[src/rtl/regfile_reader_if.sv]
// Output beat stream of the register file dump engine.
// One beat per accepted valid/ready handshake.
interface regfile_reader_if #(
  parameter int AW = 5,
  parameter int DW = 32
);
  logic          out_valid;
  logic          out_ready;
  logic [DW-1:0] out_data;
  logic [AW-1:0] out_idx;
  logic          out_last;

  modport master (
    output out_valid,
    output out_data,
    output out_idx,
    output out_last,
    input  out_ready
  );

  modport slave (
    input  out_valid,
    input  out_data,
    input  out_idx,
    input  out_last,
    output out_ready
  );
endinterface

[src/rtl/regfile_reader.sv]
// Walks the register file read port 0..NREGS-1 and streams
// each entry as one valid/ready beat; abort cancels silently.
module regfile_reader #(
  parameter int NREGS = 32,
  parameter int AW    = 5,
  parameter int DW    = 32
) (
  input  logic                  clk,
  input  logic                  rst,
  input  logic                  start,
  input  logic                  abort,
  output logic [AW-1:0]         rd_addr,
  input  logic [DW-1:0]         rd_data,
  regfile_reader_if.master      out,
  output logic                  busy,
  output logic                  done
);

  typedef enum logic [1:0] {
    IDLE,
    LOAD,
    SEND
  } state_t;

  localparam logic [AW-1:0] LAST_IDX = AW'(NREGS - 1);

  state_t        state, state_n;
  logic [AW-1:0] ptr, ptr_n;
  logic          valid_q, valid_n;
  logic [DW-1:0] data_q, data_n;
  logic [AW-1:0] idx_q, idx_n;
  logic          done_q, done_n;

  always_ff @(posedge clk) begin
    if (rst) begin
      state   <= IDLE;
      ptr     <= '0;
      valid_q <= 1'b0;
      data_q  <= '0;
      idx_q   <= '0;
      done_q  <= 1'b0;
    end else begin
      state   <= state_n;
      ptr     <= ptr_n;
      valid_q <= valid_n;
      data_q  <= data_n;
      idx_q   <= idx_n;
      done_q  <= done_n;
    end
  end

  always_comb begin
    state_n = state;
    ptr_n   = ptr;
    valid_n = valid_q;
    data_n  = data_q;
    idx_n   = idx_q;
    done_n  = 1'b0;
    if (abort) begin
      state_n = IDLE;
      valid_n = 1'b0;
      ptr_n   = '0;
    end else begin
      unique case (state)
        IDLE: begin
          if (start) begin
            ptr_n   = '0;
            state_n = LOAD;
          end
        end
        LOAD: begin
          data_n  = rd_data;
          idx_n   = ptr;
          valid_n = 1'b1;
          ptr_n   = ptr + AW'(1);
          state_n = SEND;
        end
        SEND: begin
          if (out.out_ready) begin
            if (idx_q == LAST_IDX) begin
              valid_n = 1'b0;
              done_n  = 1'b1;
              state_n = IDLE;
            end else begin
              // refill behind the accepted beat for back-to-back output
              data_n = rd_data;
              idx_n  = ptr;
              ptr_n  = ptr + AW'(1);
            end
          end
        end
        default: state_n = IDLE;
      endcase
    end
  end

  assign rd_addr       = ptr;
  assign out.out_valid = valid_q;
  assign out.out_data  = data_q;
  assign out.out_idx   = idx_q;
  assign out.out_last  = valid_q && (idx_q == LAST_IDX);
  assign busy          = (state != IDLE);
  assign done          = done_q;

endmodule

[src/flat_wrapper.sv]
// flat-port wrapper written by rule: the top's interface ports become plain ports
module regfile_reader_flat 
#(
  parameter int NREGS = 32,
  parameter int AW    = 5,
  parameter int DW    = 32
)
  (clk, rst, start, abort, rd_addr, rd_data, busy, done, out_out_valid, out_out_data, out_out_idx, out_out_last, out_out_ready);
  regfile_reader_if #(.AW(AW), .DW(DW)) out_i ();
  input  logic clk;
  input  logic rst;
  input  logic start;
  input  logic abort;
  output logic [AW-1:0] rd_addr;
  input  logic [DW-1:0] rd_data;
  output logic busy;
  output logic done;
  output wire logic [$bits(out_i.out_valid)-1:0] out_out_valid;
  output wire logic [$bits(out_i.out_data)-1:0] out_out_data;
  output wire logic [$bits(out_i.out_idx)-1:0] out_out_idx;
  output wire logic [$bits(out_i.out_last)-1:0] out_out_last;
  input wire logic [$bits(out_i.out_ready)-1:0] out_out_ready;
  assign out_out_valid = out_i.out_valid;
  assign out_out_data = out_i.out_data;
  assign out_out_idx = out_i.out_idx;
  assign out_out_last = out_i.out_last;
  assign out_i.out_ready = out_out_ready;
  regfile_reader #(.NREGS(NREGS), .AW(AW), .DW(DW)) u_core (.clk(clk), .rst(rst), .start(start), .abort(abort), .rd_addr(rd_addr), .rd_data(rd_data), .out(out_i), .busy(busy), .done(done));
endmodule
[config.mk]
export PLATFORM = asap7
export DESIGN_NAME = regfile_reader_flat
export DESIGN_NICKNAME = d
export VERILOG_FILES = /design/src/rtl/regfile_reader_if.sv /design/src/rtl/regfile_reader.sv /design/src/flat_wrapper.sv
export SDC_FILE = /design/constraint.sdc
export NUM_CORES = 1
export LEC_CHECK = 0
export ABC_AREA = 1
export BUFFER_PORTS_ARGS = -buffer_cell BUFx2_ASAP7_75t_R
export CORE_ASPECT_RATIO = 1.75
export CORE_MARGIN = 2
export CORE_UTILIZATION = 43
export CORNER = TC
export CTS_BUF_LIST = BUFx4_ASAP7_75t_R BUFx8_ASAP7_75t_R BUFx16f_ASAP7_75t_R
export DETAILED_ROUTE_END_ITERATION = 16
export PLACE_DENSITY = 0.65
export SYNTH_ARGS = -nofsm -noshare
export SYNTH_HDL_FRONTEND = slang
export SYNTH_SLANG_ARGS = --single-unit
[constraint.sdc]
# times in ps, capacitances in fF
create_clock -name clk -period 420 [get_ports clk]
set_input_delay 21 -clock clk [delete_from_list [all_inputs] [get_ports clk]]
set_output_delay 21 -clock clk [all_outputs]
set_load 3 [all_outputs]
======== Word level (Yosys, flattened, before mapping) ========
Cells that the tools add are included.
word-level totals
  bits in read-only memories .............. 0
  bits in writable memories ............... 0
  word-level logic and storage cells ...... 46
  register bits ........................... 46
  bits in latches ......................... 0
  output and inout bits ................... 46
  memories kept ........................... 0
operators by class
  $add $sub $neg .......................... 1
  shift operators ......................... 0
  multiply operators ...................... 0
  bitwise gates (word level) .............. 3
  reduce and logical (&&, ||, !) cells .... 11
  divide/modulo/power cells ............... 0
  equal/unequal tests ..................... 7
  order comparisons ....................... 0
  muxes and demuxes ....................... 18
operators with widths
  cell                   count
  $mux W32               2
  $pmux W32 S2           1
  $mux W5                5
  $pmux W5 S3            1
  $pmux W5 S2            1
  $reduce_and A4 Y1      2
  $mux W2                3
  $ne A2 B2 Y1 const B   3
  $pmux W2 S3            1
  $reduce_and A3 Y1      2
  $add A5 B1 Y5 const B  1
  $eq A5 B5 Y1 const B   1
  $reduce_bool A2 Y1     2
  $reduce_or A4 Y1       1
  $mux W1                3
  $not A1 Y1             3
  $reduce_bool A3 Y1     1
  $eq A2 B1 Y1 const B   1
  $eq A2 B2 Y1 const B   1
  $logic_not A2 Y1       1
  $ne A2 B1 Y1 const B   1
  $pmux W1 S2            1
  $reduce_or A2 Y1       1
  $logic_and A1 B1 Y1    1

======== Longest topological paths before layout ========
Gate-level depths: netlist (run 1).
  depth in word-level cells ............... 4
  gate-level depth with buffers ........... 9
  gate-level depth less buffers ........... 7

======== Least setup slack after synthesis (run 1) ========
No wires, ideal clock.
  path type ............................... register to register
  start ................................... reg u_core.state[1]
  end ..................................... reg u_core.idx_q[2], in the netlist u_core.out.out_idx[2]
  arrival ................................. 231.1 ps
  cell stages (with the launch flop) ...... 7
  slack ................................... 167.4 ps
  required time ........................... 398.5 ps
  path through ............................ DFFHQNx1 > BUFx4f > XNOR2x2 > NOR3x2 > BUFx12f > NAND3x1 > AOI21x1
on the way
  cells in the longest elaborated chain, start to end .. 3
  elaborated cells on any way between the ends .. 7
ends and longest elaborated chain
  item                                                                 RTL line              RTL
  from (decl)                                                          regfile_reader.sv:27  state_t state, state_n;
  from (signal assigned)                                               regfile_reader.sv:43  state <= state_n;
  $eq A2 B2 Y1 or $eq A2 B1 Y1 (tied branches)                         regfile_reader.sv:64  unique case (state)
  $ne A2 B2 Y1 (no source line) or $reduce_bool A2 Y1 (tied branches)  n/a
  $reduce_and A4 Y1 (no source line)                                   n/a
  to (signal assigned)                                                 regfile_reader.sv:47  idx_q <= idx_n;
  to (decl)                                                            regfile_reader.sv:31  logic [AW-1:0] idx_q, idx_n;
Parallel ways exist; a longest one is shown, timed or not.
A chain may end at the register's enable or synchronous reset.

======== Worst setup path after layout (run 1) ========
  start ................................... reg u_core.state[0]
  end ..................................... reg u_core.data_q[0], in the netlist u_core.out.out_data[0]
on the way
  cells in the longest elaborated chain, start to end .. 3
  elaborated cells on any way between the ends .. 7
ends and longest elaborated chain
  item                                                                 RTL line              RTL
  $eq A2 B2 Y1 or $eq A2 B1 Y1 (tied branches)                         regfile_reader.sv:64
  $ne A2 B2 Y1 (no source line) or $reduce_bool A2 Y1 (tied branches)  n/a
  $reduce_and A4 Y1 (no source line)                                   n/a
  to (signal assigned)                                                 regfile_reader.sv:46  data_q <= data_n;
  to (decl)                                                            regfile_reader.sv:30  logic [DW-1:0] data_q, data_n;
Parallel ways exist; a longest one is shown, timed or not.

==> metrics.md, run 1 <==
| Metric | Value |
|---|---|
| Run status | completed |
| Final hold vios | 0 |
| Routed wire length | 868 um |
| Total of max-cap violations | 0 |
| Req. time, crit path | 468 ps |
| Routability congestion estimate | 0.5395 |
| VDD IR-drop max | 1942 uV |
| Initial core utilization | 44.28% |
| Worst clock skew | 4.186 ps |
| M3 Wirelength | 446 um |
| H-tree Lvls | 2 |
| M2 usage | 9.911% |
| Antenna diodes | 0 |
| Hold-fix buffers, CTS | 45 |
| Setup ws final | 81.14 ps |
| #FFs+latches synth | 46 |
| Cts bufs inserted | 5 |
| IO Pins | 83 |
| Cts repair resizes | 0 |
| Post-DP HPWL | 679.9 um |
| Instance count of the mapped netlist | 285 |
| GRT Overall Usage | 5.679% |
| CTS tree | built |
| Min cycle time layout | 338.9 ps |
| Die span in x | 11.24 um |
| Area fraction of the dominant cell type after synthesis | 33.96% |
| Crit Path Category | register to register |
| Starting DRT DRC Count | 81 |
| # rows | 46 |
| Count of pins over their slew limit | 0 |
| RSZ-0062 raised after global routing | false |
| Clk slew on worst S/H paths | 28 ps |
| Final instance area | 50.46 um2 |
| Worst relative slew slack | 59.29% |
| DR DRC count | 0 |
| Die area | 187.5 um2 |
| Setup Viol. Count Final | 0 |
| CP Capture Type | register |
| Synth area leader | DFFHQNx1 |
| Hold/Removal Path Class | primary input to register |
| M4 wire len | 73 um |
| Final ANT Viol Nets | 0 |
| Arrival time at the worst endpoint | 387 ps |
| CTS Root Cell | BUFx4 |
| Ranking of synthesized cells by area | DFFHQNx1 34%, NAND3x1 16%, AOI21x1 14% |
| GR peak layer | M3 |
| Pwr dens | 5010 mW/mm2 |
| Clock Tree Buf Depth | 2 |
| TritonRoute pass-1 iters | 4 |
| Area of the core | 89.20 um2 |
| M4 Use GR | 2.496% |
| Fmax | 2951 MHz |
| Die Y-Extent | 16.68 um |
| Share of layout cells above drive strength 1 | 39.12% |
| GR Util M3 | 12.29% |
| Post-synthesis cell area | 39.50 um2 |
| Synthesized Nets | 322 |
| Setup bufs post-CTS | 0 |
| Grt ovf | 0 |
| Yosys warnings | 1 |
| Mean Syn Cell Area | 0.1386 um2 |
| CTS Sinks | 46 |
| DP Area | 46.35 um2 |
| Register area share after synthesis | 33.96% |
| Worst slack, placed | 105.1 ps |
| Vias per cell | 5.595 |
| Setup TNS | 0 ps |
| Final nets | 445 |
| CP Max Fanout | 22 |
| First-pass GRT wire length | 1373 um |
| Leak | 45.07 nW |
| Final Cycle Share | 80.68% |
| PortBufs | 82 |
| Drt wl/cell | 1.733 um |
| Via Count | 2803 |
| Largest net degree at the start of global routing | 29 |
| Routed length on M2 | 287 um |
| Worst-Skew Late Latency | 59 ps |
| Startpoint type of the worst setup path | register |
| Vias in the first global route | 2824 |
| Slew @ Worst Pin | 130.3 ps |
| Yosys cell types | 26 |
| Syn-to-layout area delta | 27.76% |
## routing by layer
layer	vias to the layer above	share of wire, %
M7	-	0
M6	0	0
M2	1448	33
M4	53	8.4
M1	1168	-
M3	134	51
M5	0	7.0
## placed cells by master, fill, tap and decap left out
cell,n
AND3x1,3
BUFx4,5
NAND3x2,1
OAI21x1,40
AND2x2,3
DFFHQNx1,46
NOR2x1,9
XNOR2x2,2
INVx1,45
AOI21x1,46
INVx3,3
INVx2,4
XOR2x2,1
BUFx6f,3
OA21x2,3
AO21x1,2
BUFx2,127
AND4x1,1
NOR3x2,1
NAND2x1,15
NOR3x1,3
BUFx8,1
BUFx3,6
NAND3x1,39
## registers in the layout, indices dropped and copies added (netlist names)
signal	flops
u_core.out.out_valid	1
u_core.rd_addr	5
u_core.done	1
u_core.state	2
u_core.out.out_data	32
u_core.out.out_idx	5
## synthesized netlist by cell type
cell type and n:
NOR3x2 1, BUFx4f 3, INVx2 4, BUFx12f 3, BUFx10 1, OAI21x1 40
NAND3x2 1, AND3x1 3, BUFx2 4, NOR3x1 3, XOR2x2 1, AO21x1 2
AND4x1 1, NOR2x1 9, NAND2x1 15, INVx1 45, NAND3x1 39, DFFHQNx1 46
AND2x2 3, XNOR2x2 2, INVx3 1, OA21x2 3, BUFx3 2, BUFx6f 5
AOI21x1 46, BUFx5 2
## final cells by class
| class | instances | area (um2) |
|---|---|---|
| Tap cell | 92 | 2.683 |
| Timing Repair Buffer | 136 | 10.22 |
| Fill cell | 512 | 38.74 |
| Clock buffer | 6 | 0.6853 |
| Multi-Input combinational cell | 169 | 21.04 |
| Clock inverter | 2 | 0.1458 |
| Inverter | 50 | 2.274 |
| Sequential cell | 46 | 13.41 |
## worst max-delay path, cell delays in order, from the launching register on
cell	delay (ps)
DFFHQNx1	84
INVx3	20
NOR2x1	26
NAND2x1	32
NAND3x2	54
BUFx6f	46
OAI21x1	18
AOI21x1	13
BUFx2	22
## metrics by stage
step / instances / power, mW / hold WS [ps] / util, %
final: 501 / 0.2528 / 2.639 / 56.57
after global routing: 501 / 0.2600 / 0.3248 / 56.57
after CTS: 501 / 0.2547 / 1.801 / 56.57
after detailed placement: 448 / 0.1768 / 44.96 / 51.96
after global placement: 448 / 0.1766 / 45.47 / 51.96
after floorplan: 285 / 0.1660 / 23.57 / -
## final timing paths
kind	startpoint	endpoint	slack (ps)	depth (start not counted)
setup / recovery	u_core.state[0]	u_core.out.out_data[0]	81	8
hold / removal	rd_data[14]	u_core.out.out_data[14]	3	4
setup reg to reg	u_core.state[0]	u_core.out.out_data[0]	81	8
hold reg to reg	u_core.out.out_data[17]	u_core.out.out_data[17]	63	3
## where the power goes
group          internal (mW)  switching, mW  total (mW)
Clock                 0.0316         0.0441      0.0757
Sequential             0.133        0.00123       0.134
Combinational         0.0178         0.0251      0.0429
## kinds of logic after synthesis
group	Yosys count	synth area share, %
AOI/OAI and AO/OA	91	26.61
and+or+nand+nor	75	25.43
xor gates and xnor gates	3	1.218
buffers and inverters	70	12.77
DFF	46	33.96
Power figures use the tool's default switching activity.
==> run 2, diff against run 1 <==
==> constraint.sdc (replaced) <==
# times in ps, capacitances in fF
create_clock -name clk -period 340 [get_ports clk]
set_input_delay 17 -clock clk [delete_from_list [all_inputs] [get_ports clk]]
set_output_delay 17 -clock clk [all_outputs]
set_load 3 [all_outputs]
==> run 2 against run 1 <==
Critical endpoint is now u_core.out.out_idx[2]. Maximum frequency rose by 16%. Worst setup slack got worse by 32 ps. Critical path depth fell by 3. Register-to-register slack got worse by 32 ps.
==> metrics.md, run 2 (synthesis gave the netlist of run 1 again) <==
| Metric | Value |
|---|---|
| Final nets | 465 (+4.5%) |
| CTS tree | built |
| Hold-fix buffers, CTS | 55 (+22%) |
| Commonest non-fill, non-tap cell in the layout | BUFx2 |
| Via Count | 2958 (+5.5%) |
| Cts repair resizes | 0 (unchanged) |
| Hold/Removal Path Class | primary input to register |
| Drt wl/cell | 1.691 um (-2.4%) |
| RSZ-0062 raised after global routing | false |
| GRT Overall Usage | 5.710% (+0.031 points) |
| Worst hold margin | 1.478 ps (-1.161 ps) |
| Power, Total | 0.3142 mW (+24%) |
| Crit Path Category | register to register |
| Fillers | 484 (-5.5%) |
| Grt ovf | 0 (unchanged) |
| Area of the core | 89.20 um2 (unchanged) |
| M4 Use GR | 2.604% (+0.11 points) |
| First-pass GRT wire length | 1382 um (+0.66%) |
| Final Cycle Share | 85.58% (+4.9 points) |
| Pwr dens | 6046 mW/mm2 (+21%) |
| Fmax | 3437 MHz (+16%) |
| # rows | 46 (unchanged) |
| CP endpoint | u_core.out.out_idx[2] |
| Antenna diodes | 0 (unchanged) |
| TritonRoute pass-1 iters | 3 (-1) |
| PortBufs | 82 (unchanged) |
| GR Util M3 | 11.99% (-0.30 points) |
| Clock Tree Buf Depth | 2 (unchanged) |
| Share of layout cells above drive strength 1 | 41.96% (+2.8 points) |
| Slew @ Worst Pin | 185.8 ps (+55.49 ps) |
| Final hold vios | 0 (unchanged) |
| Switching share of power | 27.31% (-0.55 points) |
| Clock network power share | 28.7% (-1.2 points) |
| Vias per cell | 5.678 (+1.5%) |
| Starting DRT DRC Count | 47 (-42%) |
| Worst reg2reg endpoint | u_core.out.out_idx[2] |
| Vias in the first global route | 2791 (-1.2%) |
| CTS Root Cell | BUFx4 |
| RR Startpoint | u_core.state[1] |
| CP Max Fanout | 36 (+64%) |
| Req. time, crit path | 383 ps (-86 ps) |
| Die area | 187.5 um2 (unchanged) |
| Startpoint type of the worst setup path | register |
| Setup bufs post-CTS | 0 (unchanged) |
| Routed wire length | 881 um (+1.5%) |
| H-tree Lvls | 2 (unchanged) |
| Flip-flop count of the largest register after layout | 32 (unchanged) |
| IO Pins | 83 (unchanged) |
| Worst-Skew Late Latency | 58 ps (about the same) |
| Arrival time at the worst endpoint | 334 ps (-54 ps) |
| Reg2reg path depth | 5 (-3) |
| Flop pwr share | 52.7% (-0.4 points) |
| Post-DP HPWL | 657.5 um (-3.3%) |
| Leak | 46.23 nW (+2.6%) |
| Count of pins over their slew limit | 0 (unchanged) |
| Total of max-cap violations | 0 (unchanged) |
| Cts bufs inserted | 5 (unchanged) |
| Die span in x | 11.24 um (unchanged) |
| Launch point of the critical path | u_core.state[1] |
| Worst slack, placed | 56.63 ps (-48.45 ps) |
| Run status | completed |
| GR peak layer | M3 |
| Routability congestion estimate | 0.5321 (-1.4%) |
| Worst clock skew | 3.538 ps (-0.6474 ps) |
| Largest net degree at the start of global routing | 38 (+31%) |
| Die Y-Extent | 16.68 um (unchanged) |
| DR DRC count | 0 (unchanged) |
| Setup TNS | 0 ps (unchanged) |
| Initial core utilization | 44.28% (unchanged) |
| CTS Sinks | 46 (unchanged) |
| VDD IR-drop max | 1927 uV (-0.77%) |
| M2 usage | 10.52% (+0.61 points) |
| Clk slew on worst S/H paths | 26 ps (-2 ps) |
| R2R setup slack | 49 ps (-32 ps) |
| Combinational share of power | 18.5% (+1.5 points) |
| Setup ws final | 49.04 ps (-32.09 ps) |
| Min cycle time layout | 291.0 ps (-47.91 ps) |
| Setup Viol. Count Final | 0 (unchanged) |
| Worst relative slew slack | 41.95% (-17 points) |
| P_sw | 0.08583 mW (+22%) |
| Commonest non-fill, non-tap cells in the layout | 148 x BUFx2, 46 x AOI21x1, 46 x DFFHQNx1 |
| Syn-to-layout area delta | 31.60% |
| Int Pwr | 0.2284 mW (+25%) |
| Final ANT Viol Nets | 0 (unchanged) |
| CP Capture Type | register |
-- run 2: cell count changes in the layout (fill, tap and decap cells not counted), sizes merged --
cell / delta
BUF: +21
INV: -1
-- run 2: per-layer routing --
metal / routed length [um] / vias to the layer above
M7: 0 / -
M5: 58 / 0
M4: 69 / 53
M2: 299 / 1555
M6: 0 / 0
M1: - / 1208
M3: 455 / 142
-- run 2: power groups by stage --
stage | clock network [mW] | logic, mW | registers, mW
final | 0.0903 | 0.0582 | 0.166
after global routing | 0.0973 | 0.0609 | 0.166
after global placement | 0 | 0.0458 | 0.173
after detailed placement | 0 | 0.0461 | 0.173
after CTS | 0.0926 | 0.0565 | 0.166
after floorplan | 0 | 0.0329 | 0.172
-- run 2: layout make-up --
cell class	instances	area (um2)	area share, %
Clock buffer	7	0.7144	1.374
Clock inverter	1	0.07290	0.1403
Inverter	50	2.274	4.376
Multi-Input combinational cell	169	21.04	40.48
Sequential cell	46	13.41	25.81
Tap cell	92	2.683	5.161
Timing Repair Buffer	156	11.78	22.66
-- run 2: worst min path at each step --
stage,from,endpoint,slack (ps),cells past startpoint
floorplan,out_out_ready,u_core.done,20,1
global placement,start,u_core.state[0],42,2
detailed placement,start,u_core.state[0],42,2
CTS,rd_data[6],u_core.out.out_data[6],0.04,4
global route,rd_data[16],u_core.out.out_data[16],0.2,4
finish,rd_data[3],u_core.out.out_data[3],1,4
-- run 2: worst max-delay path: stages (launching register included) --
cell      delay (ps)
DFFHQNx1          88
NOR2x1            42
NAND3x1           41
BUFx6f            50
NAND3x1           20
AOI21x1           15
-- run 2: through the flow --
| stage | utilization [%] | area, um2 | std cells |
|---|---|---|---|
| 2_1_floorplan | - | 39.50 | 285 |
| 3_3_place_gp | 51.99 | 46.38 | 447 |
| 3_5_place_dp | 51.99 | 46.38 | 447 |
| 4_1_cts | 57.37 | 51.18 | 510 |
| 5_1_grt | 58.27 | 51.98 | 521 |
| 6_report | 58.27 | 51.98 | 521 |
==> run 3, diff against run 2 <==
--- a/config.mk
+++ b/config.mk
@@ -5,7 +5,6 @@
 export SDC_FILE = /design/constraint.sdc
 export NUM_CORES = 1
 export LEC_CHECK = 0
-export ABC_AREA = 1
 export BUFFER_PORTS_ARGS = -buffer_cell BUFx2_ASAP7_75t_R
 export CORE_ASPECT_RATIO = 1.75
 export CORE_MARGIN = 2
@@ -13,7 +12,7 @@
 export CORNER = TC
 export CTS_BUF_LIST = BUFx4_ASAP7_75t_R BUFx8_ASAP7_75t_R BUFx16f_ASAP7_75t_R
 export DETAILED_ROUTE_END_ITERATION = 16
-export PLACE_DENSITY = 0.65
+export PLACE_DENSITY = 0.67
 export SYNTH_ARGS = -nofsm -noshare
 export SYNTH_HDL_FRONTEND = slang
 export SYNTH_SLANG_ARGS = --single-unit
==> run 3 against run 2 <==
Sequential power increased by 4%. Largest cell class unchanged. Maximum frequency increased by 3.2%. Sequential share of layout area increased by 4.8 points. Sequential cell count unchanged. Core utilization increased by 0.92 points. First-iteration DRC count decreased by 62%. Global-route usage decreased by 0.077 points. Worst setup slack improved by 9.1 ps.
==> metrics.md, run 3 <==
| Metric | Value |
|---|---|
| Starting DRT DRC Count | 18 (-62%) |
| M4 wire len | 51 um (-26%) |
| Post-synthesis cell area | 32.73 um2 (-17%) |
| CP Max Fanout | 16 (-56%) |
| Routed length on M2 | 270 um (-9.7%) |
| Vias in the first global route | 2486 (-11%) |
| H-tree Lvls | 2 (unchanged) |
| Setup bufs post-CTS | 0 (unchanged) |
| IO Pins | 83 (unchanged) |
| Cts bufs inserted | 5 (unchanged) |
| PortBufs | 82 (unchanged) |
| # rows | 42 (-8.7%) |
| DR DRC count | 0 (unchanged) |
| Clock Tree Buf Depth | 2 (unchanged) |
| Most frequent cells after synthesis | 52 x INVx1, 46 x DFFHQNx1, 35 x AOI221x1 |
| Final hold vios | 0 (unchanged) |
| Clk slew on worst S/H paths | 27 ps (about the same) |
| Largest net degree at the start of global routing | 24 (-37%) |
| #FFs+latches synth | 46 (unchanged) |
| Post-DP HPWL | 593 um (-9.8%) |
| Final Cycle Share | 82.90% (-2.7 points) |
| Initial core utilization | 44.18% (-0.10 points) |
| Fmax | 3548 MHz (+3.2%) |
| Ranking of synthesized cells by area | DFFHQNx1 41%, AOI221x1 22%, NOR2x1 9.1% |
| Count leader, synth | INVx1 |
| Setup Viol. Count Final | 0 (unchanged) |
| Worst clock skew | 3.385 ps (-0.1529 ps) |
| Final ANT Viol Nets | 0 (unchanged) |
| Register area share after synthesis | 40.98% (+7.0 points) |
| CTS Root Cell | BUFx4 |
| Worst relative slew slack | 62.58% (+21 points) |
| Drt wl/cell | 1.754 um (+3.7%) |
| Run status | completed |
| First-pass GRT wire length | 1213 um (-12%) |
| Async set-reset flop share out of synthesis | 0% (unchanged) |
| Slew @ Worst Pin | 119.7 ps (-66.02 ps) |
| Setup TNS | 0 ps (unchanged) |
| Final nets | 387 (-17%) |
| Via Count | 2467 (-17%) |
| Flip-flop count of the largest register after layout | 32 (unchanged) |
| Leak | 35.90 nW (-22%) |
| Pwr dens | 7518 mW/mm2 (+24%) |
| CP Capture Type | register |
| Worst hold margin | 1.698 ps (+0.2193 ps) |
| Startpoint type of the worst setup path | register |
| R2R setup slack | 58 ps (+9 ps) |
| Min cycle time layout | 281.9 ps (-9.106 ps) |
| M3 Wirelength | 386 um (-15%) |
| Vias per cell | 5.671 (-0.11%) |
| Worst-Skew Late Latency | 57 ps (about the same) |
| Synth area leader | DFFHQNx1 |
| Commonest non-fill, non-tap cells in the layout | 118 x BUFx2, 52 x INVx1, 46 x DFFHQNx1 |
| Area fraction of the dominant cell type after synthesis | 40.98% (+7.0 points) |
| VDD IR-drop max | 2736 uV (+42%) |
| Count of pins over their slew limit | 0 (unchanged) |
| CTS tree | built |
| Die span in x | 10.60 um (-5.8%) |
| Routability congestion estimate | 0.5331 (+0.19%) |
| Final core occ | 59.19% (+0.92 points) |
| Hold/Removal Path Class | primary input to register |
| Yosys cell types | 25 (-3.8%) |
| Die area | 164.7 um2 (-12%) |
| Req. time, crit path | 392 ps (+9 ps) |
| DP Cell Count | 391 (-13%) |
| Yosys warnings | 1 (unchanged) |
| Area of the core | 74.10 um2 (-17%) |
| GRT Overall Usage | 5.633% (-0.077 points) |
| Grt ovf | 0 (unchanged) |
| Mean Syn Cell Area | 0.1387 um2 (about the same) |
| Post-route insts no fill | 435 (-17%) |
| Routed wire length | 763 um (-13%) |
| RSZ-0062 raised after global routing | false |
| Syn-to-layout area delta | 33.99% |
| Commonest non-fill, non-tap cell in the layout | BUFx2 |
| CTS Sinks | 46 (unchanged) |
| Total of max-cap violations | 0 (unchanged) |
| Instance count of the mapped netlist | 236 (-17%) |
| Antenna diodes | 0 (unchanged) |
| Ys flop type | DFFHQNx1 |
| Crit Path Category | register to register |
| Synthesized Nets | 273 (-15%) |
| Die Y-Extent | 15.54 um (-6.8%) |
| Power, Total | 0.3297 mW (+4.9%) |
| TritonRoute pass-1 iters | 4 (+1) |
| Share of layout cells above drive strength 1 | 44.44% (+2.5 points) |
| Arrival time at the worst endpoint | 333 ps (about the same) |
-- run 3: changes by cell type in the layout (fill, tap and decap cells not counted), sizes merged, moves of 25 or more --
cell / change
BUF: -31
NAND3: -40
AOI21: -45
NOR2: +25
AOI221: +35
OAI21: -38
-- run 3: stage by stage --
step,area (um2),worst slack [ps]
finish,43.86,58.15
global route,43.86,46.45
CTS,43.78,58.22
detailed placement,40.27,63.69
global placement,40.27,66.68
floorplan,32.73,90.05
-- run 3: cells by family (layout without fill, tap and decap cells) --
family / count (synthesis) / in the layout / synth area share [%]
AOI/OAI and AO/OA: 59 / 59 / 30.29
xor gates and xnor gates: 1 / 1 / 0.4900
buffers and inverters: 70 / 185 / 11.89
and+or+nand+nor: 60 / 60 / 16.35
DFF: 46 / 46 / 40.98
-- run 3: layout make-up --
| class | instances | area [um2] |
|---|---|---|
| flip-flops and latches | 46 | 13.41 |
| multi-input cells | 120 | 15.43 |
| repair buffers | 125 | 9.331 |
| clock buffers | 7 | 0.8602 |
| well taps | 84 | 2.449 |
| inverters | 52 | 2.274 |
| clock inverters | 1 | 0.1021 |
| fillers | 423 | 30.24 |
-- run 3: final timing paths --
kind / start / endpoint / cells after the start
max: u_core.out.out_idx[1] / u_core.out.out_data[26] / 5
min: rd_data[28] / u_core.out.out_data[28] / 4
max reg2reg: u_core.out.out_idx[1] / u_core.out.out_data[26] / 5
min reg2reg: u_core.out.out_data[27] / u_core.out.out_data[27] / 1
-- run 3: routing by layer --
| layer | GRT usage (%) | share of wire, % |
|---|---|---|
| M7 | 0 | 0 |
| M6 | 0 | 0 |
| M5 | 2.582 | 7.1 |
| M4 | 2.362 | 6.7 |
| M3 | 12.03 | 51 |
| M2 | 10.37 | 35 |
-- run 3: what timing repair did --
| item | CTS | global route |
|---|---|---|
| endpoints found under the hold margin | 34 | 1 |
| resized for setup | 0 | 0 |
| endpoints found under the setup margin | 0 | 0 |
| hold buffers | 35 | 1 |
-- run 3: critical path: stages, from the launching register on --
cell      delay (ps)
DFFHQNx1          65
OR5x1             54
AND4x2            28
OAI21x1           58
BUFx6f            45
AOI221x1          22
-- run 3: where the power goes --
group	internal [mW]	switching [mW]	leakage (nW)
Combinational	0.0261	0.0309	24.5
Sequential	0.167	0.00445	10.2
Clock	0.0482	0.0526	1.20
